$ cat config.mk
export PLATFORM = asap7
export DESIGN_NAME = reg_write_sched
export DESIGN_NICKNAME = d
export VERILOG_FILES = /design/src/rtl/reg_write_sched_pkg.sv /design/src/rtl/reg_write_sched_rr_arbiter.sv /design/src/rtl/reg_write_sched.sv
export SDC_FILE = /design/constraint.sdc
export NUM_CORES = 1
export LEC_CHECK = 0
export BUFFER_PORTS_ARGS = -buffer_cell BUFx2_ASAP7_75t_R
export CAP_MARGIN = 5
export CORE_UTILIZATION = 30
export CORNER = BC
export DETAILED_ROUTE_END_ITERATION = 7
export GPL_TIMING_DRIVEN = 0
export PLACE_DENSITY = 0.5
export SYNTH_ARGS = -nofsm -noshare
export SYNTH_HDL_FRONTEND = slang
export SYNTH_SLANG_ARGS = --single-unit
$ cat constraint.sdc
# times in ps, capacitances in fF
create_clock -name clock -period 520 [get_ports clock]
set_input_delay 52 -clock clock [delete_from_list [all_inputs] [get_ports clock]]
set_output_delay 52 -clock clock [all_outputs]
set_load 1 [all_outputs]
$ cat src/rtl/reg_write_sched_pkg.sv
// Constants shared by the register file, decode and the write-port scheduler.
package reg_write_sched_pkg;

    localparam int unsigned NUM_REGS   = 32;
    localparam int unsigned REG_ZERO   = 0;
    localparam int unsigned ADDR_W_DEF = 5;
    localparam int unsigned DATA_W_DEF = 32;

endpackage

$ cat src/rtl/reg_write_sched_rr_arbiter.sv
// Round-robin arbiter: one-hot grant to the first valid requester at or after ptr.
module rr_arbiter #(
    parameter int unsigned N     = 3,
    parameter int unsigned PTR_W = $clog2(N)
) (
    input  logic [N-1:0]     valid_i,
    input  logic [PTR_W-1:0] ptr_i,
    output logic [N-1:0]     grant_o,
    output logic [PTR_W-1:0] idx_o,
    output logic             any_o
);

    int unsigned      pos;
    logic [PTR_W-1:0] cand;
    logic             found;

    always_comb begin
        grant_o = '0;
        idx_o   = '0;
        found   = 1'b0;
        pos     = 0;
        cand    = '0;
        for (int unsigned k = 0; k < N; k++) begin
            pos = 32'(ptr_i) + k;
            if (pos >= N) begin
                pos = pos - N;
            end
            cand = pos[PTR_W-1:0];
            if (!found && valid_i[cand]) begin
                found         = 1'b1;
                grant_o[cand] = 1'b1;
                idx_o         = cand;
            end
        end
        any_o = found;
    end

endmodule

$ cat src/rtl/reg_write_sched.sv
// Shares the register-file write port between write-back sources and keeps
// the busy scoreboard that decode uses to stall on RAW/WAW hazards.
module reg_write_sched
    import reg_write_sched_pkg::*;
#(
    parameter int unsigned NUM_REQ = 3,
    parameter int unsigned DATA_W  = DATA_W_DEF,
    parameter int unsigned ADDR_W  = ADDR_W_DEF
) (
    input  logic                      clock,
    input  logic                      resetN,
    input  logic [NUM_REQ-1:0]        reqValid,
    input  logic [NUM_REQ*ADDR_W-1:0] reqReg,
    input  logic [NUM_REQ*DATA_W-1:0] reqData,
    output logic [NUM_REQ-1:0]        reqReady,
    input  logic                      reserveEn,
    input  logic [ADDR_W-1:0]         reserveReg,
    output logic                      reserveOk,
    input  logic [ADDR_W-1:0]         regA,
    input  logic [ADDR_W-1:0]         regB,
    output logic                      busyA,
    output logic                      busyB,
    output logic                      writeEnable,
    output logic [ADDR_W-1:0]         regWrite,
    output logic [DATA_W-1:0]         writeData,
    output logic                      errFlag
);

    localparam int unsigned PTR_W = $clog2(NUM_REQ);

    logic [PTR_W-1:0]    ptr_q, ptr_d;
    logic [NUM_REGS-1:0] busy_q, busy_d;
    logic                we_q, we_d;
    logic [ADDR_W-1:0]   regw_q, regw_d;
    logic [DATA_W-1:0]   wdata_q, wdata_d;
    logic                err_q, err_d;

    logic [NUM_REQ-1:0]  grant;
    logic [PTR_W-1:0]    grant_idx;
    logic                grant_any;
    logic [ADDR_W-1:0]   sel_reg;
    logic [DATA_W-1:0]   sel_data;
    logic                set_en;

    rr_arbiter #(
        .N     (NUM_REQ),
        .PTR_W (PTR_W)
    ) u_arb (
        .valid_i (reqValid),
        .ptr_i   (ptr_q),
        .grant_o (grant),
        .idx_o   (grant_idx),
        .any_o   (grant_any)
    );

    assign reqReady = grant;

    always_comb begin
        sel_reg  = '0;
        sel_data = '0;
        for (int unsigned i = 0; i < NUM_REQ; i++) begin
            if (grant[i]) begin
                sel_reg  = reqReg[i*ADDR_W +: ADDR_W];
                sel_data = reqData[i*DATA_W +: DATA_W];
            end
        end
    end

    // reserveOk looks at the registered busy vector, so a clear landing on
    // this same edge cannot open the register early.
    assign reserveOk = (reserveReg == ADDR_W'(REG_ZERO)) || !busy_q[reserveReg];
    assign set_en    = reserveEn && reserveOk && (reserveReg != ADDR_W'(REG_ZERO));
    assign busyA     = busy_q[regA];
    assign busyB     = busy_q[regB];

    always_comb begin
        ptr_d   = ptr_q;
        we_d    = 1'b0;
        regw_d  = regw_q;
        wdata_d = wdata_q;
        if (grant_any) begin
            ptr_d   = (grant_idx == PTR_W'(NUM_REQ - 1)) ? '0 : grant_idx + PTR_W'(1);
            we_d    = (sel_reg != ADDR_W'(REG_ZERO));
            regw_d  = sel_reg;
            wdata_d = sel_data;
        end
        err_d  = err_q | (reserveEn & ~reserveOk);
        // Clear first so a same-edge reservation of the same register wins.
        busy_d = busy_q;
        if (we_q) begin
            busy_d[regw_q] = 1'b0;
        end
        if (set_en) begin
            busy_d[reserveReg] = 1'b1;
        end
        busy_d[REG_ZERO] = 1'b0;
    end

    always_ff @(posedge clock or negedge resetN) begin
        if (!resetN) begin
            ptr_q   <= '0;
            busy_q  <= '0;
            we_q    <= 1'b0;
            regw_q  <= '0;
            wdata_q <= '0;
            err_q   <= 1'b0;
        end else begin
            ptr_q   <= ptr_d;
            busy_q  <= busy_d;
            we_q    <= we_d;
            regw_q  <= regw_d;
            wdata_q <= wdata_d;
            err_q   <= err_d;
        end
    end

    assign writeEnable = we_q;
    assign regWrite    = regw_q;
    assign writeData   = wdata_q;
    assign errFlag     = err_q;

endmodule

---- Word-level counts from Yosys, hierarchy flattened ----
Cells that the tools add are included.
storage, ports and cells
  output and inout port bits .............. 45
  register bits after elaboration ......... 72
  logic and storage cells ................. 96
  bits of input ports ..................... 132
cells by class
  bitwise operators ....................... 8
  reductions and logical operators ........ 16
  mux-type cells .......................... 44
  eq/ne operators ......................... 1
  $add $sub $neg .......................... 6
  order comparisons ....................... 15
operators by type and width
  cell                 count
  $mux 32              5
  $and 32x32->32       1
  $not 32->32          1
  $or 32x32->32        1
  $lt 5x6->1 const B   4
  $bmux 1 s5           3
  $mux 1               15
  $mux 5               3
  $mux 2               7
  $demux 1 s5          2
  $ge 5x1->1 const B   2
  $reduce_bool 5->1    2
  $logic_and 1x1->1    9
  $lt 2x3->1 const B   3
  $mux 3               3
  $bmux 1 s2           3
  $demux 1 s2          3
  $ge 2x1->1 const B   3
  $ge 3x2->1 const B   2
  $or 3x3->3           2
  $sub 2x2->2 const B  3
  $logic_not 5->1      1
  $add 2x1->3 const B  1
  $add 2x2->3 const B  1
  other kinds (8)      10

---- Depth between registers and ports, before layout ----
Gate-level depths: netlist (run 1).
  depth after elaboration ................. 16
  gate-level depth with buffers ........... 9
  mapped depth without buffers ............ 6

---- By module ----
From an unflattened synthesis (run 1), not the netlist that was laid out.
unflattened totals
  cells, all modules ...................... 580
  area total of the unflattened synthesis .. 74.168 µm²
by module, submodules not included
  module           area an instance (µm²)  sequential area each (µm²)  cells each  instances
  reg_write_sched  72.740                  27.294                      565         1
  rr_arbiter       1.429                   0.000                       15          1

---- Worst setup path before layout (run 1) ----
Ideal clock, no wire load.
  path type ............................... in2out
  start point ............................. input reserveReg[1]
  end point ............................... output reserveOk
  path buffers ............................ 3
  required time ........................... 468.0 ps
  stages on the path ...................... 8
  arrival ................................. 193.8 ps
  path slack .............................. 274.2 ps
  path through ............................ BUFx6f > BUFx3 > NAND2x1 > OA211x2 > INVx1 > AO32x1 > OR4x1 > BUFx3
on the way
  longest elaborated chain between the ends .. 4
  elaborated cells on any way between the ends .. 5
  classes of those cells .................. 2 x mux; 3 x reduce/logical
RTL lines
  what                          RTL line               RTL
  from (decl)                   reg_write_sched.sv:17  input logic [ADDR_W-1:0] reserveReg,
  $bmux 1 s5                    reg_write_sched.sv:71  assign reserveOk = (reserveReg == ADDR_W'(REG_ZERO)) || !busy_q[reserveReg];
  $mux 1 (implied by the code)  reg_write_sched.sv:71
  $logic_not 1->1               reg_write_sched.sv:71
  $logic_or 1x1->1 (*)          reg_write_sched.sv:71
  to (decl)                     reg_write_sched.sv:18  output logic reserveOk,
Mark *: on every way between the ends. The rest lies on a longest branch, timed or not. The select of a mux whose other input is x is not followed.

---- Worst setup path after layout (run 1) ----
  start point ............................. register busy_q[18]
  end point ............................... output reserveOk
on the way
  longest elaborated chain between the ends .. 4
RTL lines
  what                          RTL line                RTL
  from (decl)                   reg_write_sched.sv:32   logic [NUM_REGS-1:0] busy_q, busy_d;
  from (signal assigned)        reg_write_sched.sv:109  busy_q <= busy_d;
  $bmux 1 s5                    reg_write_sched.sv:71
  $mux 1 (implied by the code)  reg_write_sched.sv:71
  $logic_not 1->1               reg_write_sched.sv:71
  $logic_or 1x1->1              reg_write_sched.sv:71
No other way between the ends. The select of a mux whose other input is x is not followed.

==> flow_summary_export.csv, run 1 <==
group,metric,value,unit
setup_path,startpoint_type,"register",
setup_path,crit_path_frequent_cell,"AO21x1",
floorplanning,io_pins,177,
timing,setup_violations,0,
grt,grt-ovfl-total,0,
cts,post-cts-setup-buffer-count,0,
detailed_routing,vias,6401,
cts,cts_max_level,3,
setup_path,r2r-end,"busy_q[24]$_DFF_PN0_",
synth,syn_avg_cell_area,0.129,um2
layout,diodes,0,
floorplanning,die_h,17.3,um
layout,drive_above_1_share,43.7,%
detailed_routing,viasPerCell,6.97,
min_path,hp-start,"reqReg[13]",
synth,netlist_instances,546,
job,maxCapViolCount,0,
timing,maxSlewViolCount,0,
synth,yosys_register_bits,72,
layout,area.growth.synth_to_final,29.3,%
grt,grt_pass1_wl,3160,um
synth,synth.distinct_cells,26,
floorplanning,die_w,17.3,um
layout,layout_common_cells,"209 x BUFx2, 89 x INVx1, 85 x NAND2x1, 72 x DFFASRHQNx1, 72 x TIEHIx1",
cts,clk_pin_slew,19,ps
place,place_ws,219,ps
setup_path,reg2reg_from,"busy_q[18]$_DFF_PN0_",
place,io_buffers,175,
setup_path,path_cells,"AND2x2, AO21x1, OA211x2, AO21x1, OR4x1, BUFx3, BUFx2",
layout,final_util,39.5,%
cts,ctsResizeCount,0,
layout,nNetsFinal,935,
detailed_routing,drc,0,
timing,slew_headroom,16.6,%
synth,netlist_area,70.6,um2
place,dpl.cell_count,904,
timing,finalCritPeriodShare,61.3,%
grt,grt_use_total,8.22,%
pwr,ir_drop,1.79,mV
timing,fin_hold_ws,20.6,ps
place,gp_congestion,0.570,
pwr,p_total,728,uW
setup_path,slowest_delay,56,ps
place,dpl_cell_area,89.7,um2
detailed_routing,drtAntennaViolNets,0,
setup_path,cp_slowest_cell,"DFFASRHQNx1",
setup_path,arrival,267,ps
pwr,p_leak,45.8,nW
floorplanning,initial_core_util,30.5,%
place,hpwl,1710,um
min_path,holdPathEnd,"regWrite[3]$_DFFE_PN0P_",
cts,cts_tree,"built",
cts,cts_buffers,9,
synth,yosysSeqAreaShare,38.7,%
setup_path,critPathMaxFanout,10,
layout,final_common_cell,"BUFx2",
setup_path,setup.worst_path.class,"register to output port",
setup_path,cp-end-kind,"output port",
min_path,hold_path_depth,2,
grt,grt_max_degree,73,
timing,rsz0062_at_grt,"no",
timing,fin_skew,3.03,ps
setup_path,cp.required,468,ps
floorplanning,dieArea,301,um2
timing,worst_slack,201,ps
timing,finalHoldViolCount,0,
setup_path,cp_top_family,"simple AND/OR/NAND/NOR gates",
pwr,power_density,7970,nW/um2
setup_path,path_buf_inv,2,
cts,holdBufCountCts,0,
timing,period_needed,319,ps
cts,cts_sinks,72,
synth,yosysWarningCount,1,
timing,max_freq,3140,MHz
detailed_routing,wl,2090,um
timing,fin_tns_setup,0,ps
grt,grt_pass1_vias,6101,
layout,finish.cell_count_without_fillers,919,
detailed_routing,first_pass_iters,4,
cts,clockRootBuffer,"BUFx4",
floorplanning,row_count,56,
detailed_routing,routedWlPerCell,2.27,um
setup_path,ff2ff_setup_slack,288,ps
timing,worst_slew_pin_slew,267,ps
min_path,worstHoldPathType,"primary input to register",
status,status,"complete, no violations",
layout,final_area,91.3,um2
setup_path,reg2reg_depth,7,
floorplanning,core_area,231,um2
cts,cts.path.max_buffers,2,
cts,clock_latency,48,ps
detailed_routing,drt_iter0_drc,194,
==> worst max path at each step <==
stage                          from  cells after the start   endpoint  slack (ps)
2_1_floorplan         reserveReg[1]                      8  reserveOk         274
3_3_place_gp          reserveReg[0]                      8  reserveOk         219
3_5_place_dp          reserveReg[0]                      8  reserveOk         219
4_1_cts        busy_q[31]$_DFF_PN0_                      7  reserveOk         201
5_1_grt        busy_q[18]$_DFF_PN0_                      7  reserveOk         192
6_report       busy_q[18]$_DFF_PN0_                      7  reserveOk         201
==> worst reg2reg max path: stages (launching register included) <==
cell and delay [ps]:
DFFASRHQNx1 56, AND2x2 23, AO21x1 15, OA211x2 21, AO21x1 16, OR4x1 40
BUFx2 30, AO32x1 26
==> metal layers <==
metal / global-route usage (%) / routed length [um] / up-vias
M1: - / - / 2419
M2: 17.9 / 791 / 3486
M5: 2.21 / 68 / 0
M3: 15.6 / 957 / 422
M6: 0 / 0 / 0
M7: 0 / 0 / -
M4: 4.84 / 267 / 74
==> synthesized netlist by cell type <==
cell | count | area [um2]
OAI21x1 | 1 | 0.117
AOI221x1 | 1 | 0.204
AO22x1 | 3 | 0.394
AO21x1 | 15 | 1.31
NOR2x1 | 3 | 0.262
OR3x1 | 37 | 3.24
NAND2x1 | 85 | 7.44
DFFASRHQNx1 | 72 | 27.3
OA21x2 | 34 | 3.47
BUFx2 | 33 | 2.41
OR2x6 | 1 | 0.175
OA22x2 | 1 | 0.146
BUFx6f | 1 | 0.146
OR4x1 | 7 | 0.714
AO221x1 | 2 | 0.292
BUFx3 | 2 | 0.175
AND4x1 | 2 | 0.204
OA211x2 | 37 | 4.32
AO222x2 | 35 | 6.12
AND3x1 | 33 | 2.89
OR2x2 | 11 | 0.962
AO32x1 | 32 | 3.73
INVx1 | 89 | 3.89
AND2x2 | 6 | 0.525
TIEHIx1 | 1 | 0.0437
INVx2 | 2 | 0.117
==> registers in the layout (all words and copies together) (netlist names) <==
signal       cells
ptr_q            2
errFlag          1
regWrite         5
busy_q          31
writeData       32
writeEnable      1
==> power by group <==
part / leakage (nW) / switching (mW) / total [mW] / internal, mW
combinational: 36.4 / 0.141 / 0.295 / 0.154
clock: 1.22 / 0.0770 / 0.138 / 0.0613
sequential: 8.18 / 0.0502 / 0.294 / 0.244
==> cells by family (layout without fill, tap and decap cells) <==
group,Yosys count,in the layout,share of synthesized area (%)
flops,72,72,38.7
buf+inv,127,317,9.54
other cells,1,72,0.0620
compound gates,161,161,28.5
simple gates,185,185,23.2
==> final cells by class <==
class	count	area [um2]
fillers	1249	140
multi-input cells	346	36.5
flip-flops and latches	72	27.3
repair buffers	175	12.8
inverters	91	4.01
well taps	112	3.27
tie cells	72	3.15
plain buffers	36	2.73
clock buffers	11	1.22
clock inverters	4	0.350
(Power assumes the default switching activity.)
==> inputs of run 2 (changes only) <==
--- a/config.mk
+++ b/config.mk
@@ -5,13 +5,14 @@
 export SDC_FILE = /design/constraint.sdc
 export NUM_CORES = 1
 export LEC_CHECK = 0
+export ABC_AREA = 1
 export BUFFER_PORTS_ARGS = -buffer_cell BUFx2_ASAP7_75t_R
 export CAP_MARGIN = 5
 export CORE_UTILIZATION = 30
 export CORNER = BC
 export DETAILED_ROUTE_END_ITERATION = 7
 export GPL_TIMING_DRIVEN = 0
-export PLACE_DENSITY = 0.5
+export PLACE_DENSITY = 0.49
 export SYNTH_ARGS = -nofsm -noshare
 export SYNTH_HDL_FRONTEND = slang
 export SYNTH_SLANG_ARGS = --single-unit
==> constraint.sdc (replaced) <==
# times in ps, capacitances in fF
create_clock -name clock -period 323 [get_ports clock]
set_input_delay 32.3 -clock clock [delete_from_list [all_inputs] [get_ports clock]]
set_output_delay 32.3 -clock clock [all_outputs]
set_load 1 [all_outputs]
==> run 2 against run 1 <==
Combinational power rose to 5.4 times the previous value. Design area up 18%. First-iteration DRC count down 30%. Critical endpoint is now reqReady[1]. Register-to-register slack worse by 240 ps. Critical path depth up 5. Die area up 11%. Via count up 8.5%. Wire length up 9.7%.
==> flow_summary_export.csv, run 2 <==
group,metric,value,unit
status,status,"complete, no violations",
pwr,p_total,2.59,mW
timing,finalCritPeriodShare,95.0,%
detailed_routing,wl,2290,um
cts,clk_pin_slew,20,ps
detailed_routing,first_pass_iters,4,
pwr,sw_frac_of_total,43.3,%
layout,diodes,0,
setup_path,setup.worst_path.class,"register to output port",
synth,netlist_area,79.1,um2
timing,period_needed,307,ps
synth,netlist_instances,589,
synth,yosysTopAreaCell,"DFFASRHQNx1",
pwr,power.share.clock,9.4,%
pwr,p_int,1.47,mW
cts,cts_max_level,3,
floorplanning,dieArea,332,um2
detailed_routing,drtAntennaViolNets,0,
grt,grt_max_degree,73,
timing,fin_tns_setup,0,ps
place,dpl_cell_area,98.4,um2
layout,area.growth.synth_to_final,35.9,%
job,maxCapViolCount,0,
grt,grt_pass1_wl,3570,um
synth,synth.distinct_cells,41,
floorplanning,core_area,258,um2
synth,syn_avg_cell_area,0.134,um2
setup_path,cp.required,291,ps
pwr,p_sw,1.12,mW
synth,ys.flop_type,"DFFASRHQNx1",
timing,fin_skew,3.94,ps
place,io_buffers,176,
cts,cts_tree,"built",
detailed_routing,drt_iter0_drc,136,
synth,yosysMostFrequentCell,"INVx1",
synth,synthTopCellsByCount,"89 x INVx1, 72 x DFFASRHQNx1, 71 x AOI22x1",
synth,yosysSeqAreaShare,34.5,%
layout,final_area,107,um2
cts,cts_sinks,72,
grt,grt_pass1_vias,7021,
cts,clockRootBuffer,"BUFx4",
pwr,ir_drop,5.14,mV
detailed_routing,vias,6948,
cts,clock_latency,49,ps
floorplanning,die_w,18.2,um
floorplanning,io_pins,177,
pwr,seqPwrFrac,28.9,%
timing,finalHoldViolCount,0,
place,dpl.cell_count,954,
setup_path,critPathMaxFanout,10,
place,gp_congestion,0.622,
grt,grt_busiest_layer,"M2",
cts,cts_buffers,9,
detailed_routing,drc,0,
timing,rsz0062_at_grt,"no",
synth,yosys_register_bits,72,
detailed_routing,viasPerCell,6.51,
timing,slew_headroom,12.1,%
synth,synth_top_cell_area_share,34.5,%
layout,nNetsFinal,1077,
grt,m3_usage,16.7,%
cts,cts.path.max_buffers,2,
layout,final_util,41.6,%
floorplanning,die_h,18.2,um
synth,yosysWarningCount,1,
timing,worst_slew_pin_slew,281,ps
layout,drive_above_1_share,39.9,%
layout,finish.cell_count_without_fillers,1068,
setup_path,arrival,274,ps
layout,final_common_cell,"BUFx2",
grt,grtUsagem4,4.16,%
grt,use_m2,18.3,%
grt,grt-ovfl-total,0,
floorplanning,row_count,59,
synth,synthArstFlopShare,100,%
timing,maxSlewViolCount,0,
pwr,power_density,24100,nW/um2
synth,synth_area_leaders,"DFFASRHQNx1 35%, AOI22x1 13%, OAI21x1 8.3%",
detailed_routing,routedWlPerCell,2.14,um
timing,setup_violations,0,
setup_path,cp-end-kind,"output port",
floorplanning,initial_core_util,30.6,%
layout,layout_common_cells,"286 x BUFx2, 89 x INVx1, 72 x DFFASRHQNx1, 72 x TIEHIx1, 71 x AOI22x1",
min_path,worstHoldPathType,"primary input to register",
timing,max_freq,3260,MHz
grt,grt_use_total,8.52,%
place,hpwl,1840,um
pwr,p_comb_share,61.7,%
pwr,p_leak,53.8,nW
setup_path,startpoint_type,"register",
layout,largest_reg_flops,32,
## run 2: cell count changes in the layout (fill, tap and decap cells not counted), moves of 11 or more
| cell | before | now |
|---|---|---|
| NAND2x1 | 85 | 47 |
| OR3x1 | 37 | 1 |
| OR2x2 | 11 | 0 |
| AO21x1 | 15 | 63 |
| AOI22x1 | 0 | 71 |
| OA211x2 | 37 | 1 |
| AO222x2 | 35 | 0 |
| NOR2x1 | 3 | 16 |
| BUFx2 | 209 | 286 |
| AOI21x1 | 0 | 33 |
| AO32x1 | 32 | 4 |
| OAI21x1 | 1 | 56 |
## run 2: layer usage
metal	vias to the layer above	part of all wire (%)	routed length, um
M1	2691	-	-
M2	3773	38	864
M3	387	47	1080
M4	97	11	241
M5	0	4.5	104
M6	0	0	0
M7	-	0	0
## run 2: stage by stage
step | hold WS [ps] | setup slack, ps
2_1_floorplan | 15.4 | 80.4
3_3_place_gp | 37.5 | 54.6
3_5_place_dp | 38.4 | 52.0
4_1_cts | 6.06 | 14.5
5_1_grt | 4.86 | 2.61
6_report | 7.87 | 16.3
## run 2: timing repair
item	in CTS	in global routing
setup endpoints to repair	2	0
gates resized for setup	0	0
setup buffers	1	0
hold buffers	97	0
endpoints found under the hold margin	33	0
## run 2: kinds of logic (layout without fill, tap and decap cells)
group | after synthesis | in the layout | share of synthesized area [%]
flops | 72 | 72 | 34.5
compound gates | 271 | 271 | 39.9
buf+inv | 126 | 416 | 10.1
other cells | 1 | 72 | 0.0553
xor+xnor | 1 | 1 | 0.221
simple gates | 118 | 118 | 15.2
## run 2: worst max-delay path, cell delays in order (launching register included)
cell         delay [ps]
DFFASRHQNx1          44
BUFx6f               19
INVx4                 9
NAND2x1              12
NOR2x1               10
NOR2x1                9
NAND2x1               9
NAND2x1              10
OAI21x1              28
NOR2x2               19
INVx5                16
BUFx12f              18
BUFx2                15
## run 2: final timing paths
kind | endpoint | start | slack, ps | cells past startpoint
max | reqReady[1] | ptr_q[1]$_DFFE_PN0P_ | 16 | 12
max in group asynchronous | busy_q[6]$_DFF_PN0_ | resetN | 236 | 1
min reg2reg | errFlag$_DFF_PN0_ | errFlag$_DFF_PN0_ | 38 | 1
min in group asynchronous | ptr_q[0]$_DFFE_PN0P_ | resetN | 26 | 1
max reg2reg | writeData[29]$_DFFE_PN0P_ | ptr_q[1]$_DFFE_PN0P_ | 48 | 15
min | writeData[4]$_DFFE_PN0P_ | reqData[68] | 8 | 4
## run 2: power by group through the flow
| stage | Clock, mW | Sequential, mW | Combinational, mW |
|---|---|---|---|
| 3_5_place_dp | 0 | 0.762 | 1.39 |
| 6_report | 0.243 | 0.749 | 1.60 |
| 2_1_floorplan | 0 | 0.727 | 1.09 |
| 5_1_grt | 0.259 | 0.760 | 1.67 |
| 4_1_cts | 0.247 | 0.748 | 1.60 |
| 3_3_place_gp | 0 | 0.761 | 1.38 |
## run 2: final cells by class
type                            instances  area [um2]
Sequential cell                        72        27.3
Tie cell                               72        3.15
Multi-Input combinational cell        390        43.7
Clock inverter                          4       0.321
Fill cell                            1362         151
Inverter                               98        4.58
Clock buffer                           12        1.44
Tap cell                              118        3.44
Buffer                                 28        3.40
Timing Repair Buffer                  274        20.0
==> inputs of run 3 (changes only) <==
--- a/config.mk
+++ b/config.mk
@@ -8,11 +8,13 @@
 export ABC_AREA = 1
 export BUFFER_PORTS_ARGS = -buffer_cell BUFx2_ASAP7_75t_R
 export CAP_MARGIN = 5
-export CORE_UTILIZATION = 30
+export CORE_MARGIN = 2
+export CORE_UTILIZATION = 54
 export CORNER = BC
 export DETAILED_ROUTE_END_ITERATION = 7
 export GPL_TIMING_DRIVEN = 0
-export PLACE_DENSITY = 0.49
+export PLACE_DENSITY = 0.8
 export SYNTH_ARGS = -nofsm -noshare
 export SYNTH_HDL_FRONTEND = slang
 export SYNTH_SLANG_ARGS = --single-unit
+export TNS_END_PERCENT = 5
==> run 3 against run 2 <==
Non-clock buffer count stayed put. Total power shrank 0.24%. Die area is 22% lower. Design area down 0.92%. Cell count fell by 2.8%. First-iteration DRC count increased by 11%. Critical endpoint unchanged. Largest cell class unchanged. Via count up 4.4%. Core utilization grew 33 points. Setup slack better by 0.90 ps. Hold slack better by 0.82 ps.
==> flow_summary_export.csv, run 3 (synthesis results as in run 2) <==
group,metric,value,unit
place,gp_congestion,0.629,
setup_path,cp_top_family,"buffers and inverters",
floorplanning,die_h,16.1,um
cts,cts_tree,"built",
cts,cts_buffers,9,
pwr,p_total,2.58,mW
detailed_routing,routedWlPerCell,2.22,um
floorplanning,core_area,143,um2
layout,final_area,106,um2
layout,final_util,74.4,%
floorplanning,dieArea,259,um2
detailed_routing,drt_iter0_drc,151,
timing,finalHoldViolCount,0,
place,hpwl,1770,um
detailed_routing,viasPerCell,6.99,
grt,grt_pass1_wl,3580,um
pwr,ir_drop,7.36,mV
timing,period_needed,306,ps
setup_path,crit_path_frequent_cell,"NAND2x1",
setup_path,path_cells,"BUFx6f, INVx4, NAND2x1, NOR2x1, NOR2x1, NAND2x1, NAND2x1, OAI21x1, NOR2x2, INVx5, BUFx12f, BUFx2",
setup_path,path_buf_inv,5,
timing,fin_skew,3.24,ps
floorplanning,row_count,44,
layout,layout_common_cells,"289 x BUFx2, 89 x INVx1, 72 x DFFASRHQNx1, 72 x TIEHIx1, 71 x AOI22x1",
pwr,p_sw,1.12,mW
timing,maxSlewViolCount,0,
detailed_routing,drc,0,
floorplanning,die_w,16.1,um
setup_path,startpoint_type,"register",
cts,cts_max_level,3,
status,status,"complete, no violations",
cts,cts.path.max_buffers,2,
pwr,p_int,1.46,mW
cts,clockRootBuffer,"BUFx4",
setup_path,setup.worst_path.class,"register to output port",
timing,slew_headroom,14.7,%
timing,fin_hold_ws,8.69,ps
layout,diodes,0,
pwr,sw_frac_of_total,43.4,%
timing,rsz0062_at_grt,"no",
timing,finalCritPeriodShare,94.7,%
pwr,power.share.clock,8.8,%
setup_path,critPathMaxFanout,10,
floorplanning,initial_core_util,55.3,%
layout,largest_reg_flops,32,
layout,fillers,719,
cts,clock_latency,47,ps
layout,nNetsFinal,1077,
cts,cts_sinks,72,
grt,grt_max_degree,73,
layout,area.growth.synth_to_final,34.6,%
timing,fin_tns_setup,0,ps
grt,grt-ovfl-total,0,
grt,grt_use_total,10.6,%
pwr,power_density,24300,nW/um2
pwr,seqPwrFrac,29.0,%
cts,ctsResizeCount,0,
layout,multi_input_area,43.7,um2
pwr,p_leak,53.7,nW
setup_path,cp.required,291,ps
layout,drive_above_1_share,39.9,%
setup_path,arrival,274,ps
job,maxCapViolCount,0,
detailed_routing,vias,7253,
pwr,p_comb_share,62.2,%
timing,worst_slew_pin_slew,273,ps
detailed_routing,drtAntennaViolNets,0,
setup_path,slowest_delay,43,ps
grt,grt_pass1_vias,7040,
timing,max_freq,3270,MHz
detailed_routing,first_pass_iters,4,
place,io_buffers,176,
timing,setup_violations,0,
detailed_routing,wl,2310,um
place,dpl_cell_area,97.6,um2
setup_path,cp_slowest_cell,"DFFASRHQNx1",
setup_path,cp-end-kind,"output port",
min_path,worstHoldPathType,"primary input to register",
floorplanning,io_pins,177,
layout,final_common_cell,"BUFx2",
layout,seqCellArea,27.3,um2
cts,clk_pin_slew,16,ps
[run 3: worst reg2reg max path, delay by kind of cell, from the launching register on]
family | cells | stage delay, ps
buf+inv | 6 | 97
compound gates | 3 | 49
simple gates | 6 | 72
flops | 1 | 43
[run 3: layer usage]
| metal | vias to the layer above | track usage, % | routed length [um] |
|---|---|---|---|
| M7 | - | 0 | 0 |
| M1 | 2692 | - | - |
| M6 | 0 | 0 | 0 |
| M3 | 594 | 22.2 | 1160 |
| M4 | 131 | 3.44 | 271 |
| M5 | 0 | 4.99 | 166 |
| M2 | 3836 | 21.1 | 715 |
[run 3: power groups by stage]
stage          combinational (mW)  clock [mW]  sequential (mW)
3_3_place_gp                 1.36           0            0.754
2_1_floorplan                1.09           0            0.727
6_report                     1.61       0.228            0.750
4_1_cts                      1.58       0.228            0.749
5_1_grt                      1.67       0.239            0.757
3_5_place_dp                 1.37           0            0.759
[run 3: final cells by class]
class / instances / area share [%]
tie: 72 / 2.96
clock inverter: 2 / 0.151
timing repair buffer: 274 / 18.8
multi-input combinational: 390 / 41.1
clock buffer: 14 / 1.40
sequential: 72 / 25.6
tap: 88 / 2.41
inverter: 98 / 4.30
buffer: 28 / 3.19
[run 3: through the flow]
step | setup slack (ps) | std cells
2_1_floorplan | 80.4 | 660
3_3_place_gp | 58.2 | 924
3_5_place_dp | 55.6 | 924
4_1_cts | 1.54 | 1037
5_1_grt | 5.65 | 1038
6_report | 17.2 | 1038
[run 3: final timing paths]
kind,from,end,slack [ps],cells past startpoint
hold / removal,reqReg[14],regWrite[4]$_DFFE_PN0P_,9,4
setup reg to reg,ptr_q[1]$_DFFE_PN0P_,writeData[3]$_DFFE_PN0P_,49,15
hold reg to reg,errFlag$_DFF_PN0_,errFlag$_DFF_PN0_,38,1
min in group asynchronous,resetN,errFlag$_DFF_PN0_,26,1
setup / recovery,ptr_q[1]$_DFFE_PN0P_,reqReady[1],17,12
max in group asynchronous,resetN,busy_q[2]$_DFF_PN0_,233,1
[run 3: what timing repair did]
item,in CTS,in global routing
hold endpoints to repair,33,0
hold buffers,97,0
endpoints found under the setup margin,0,2
setup buffers,0,1
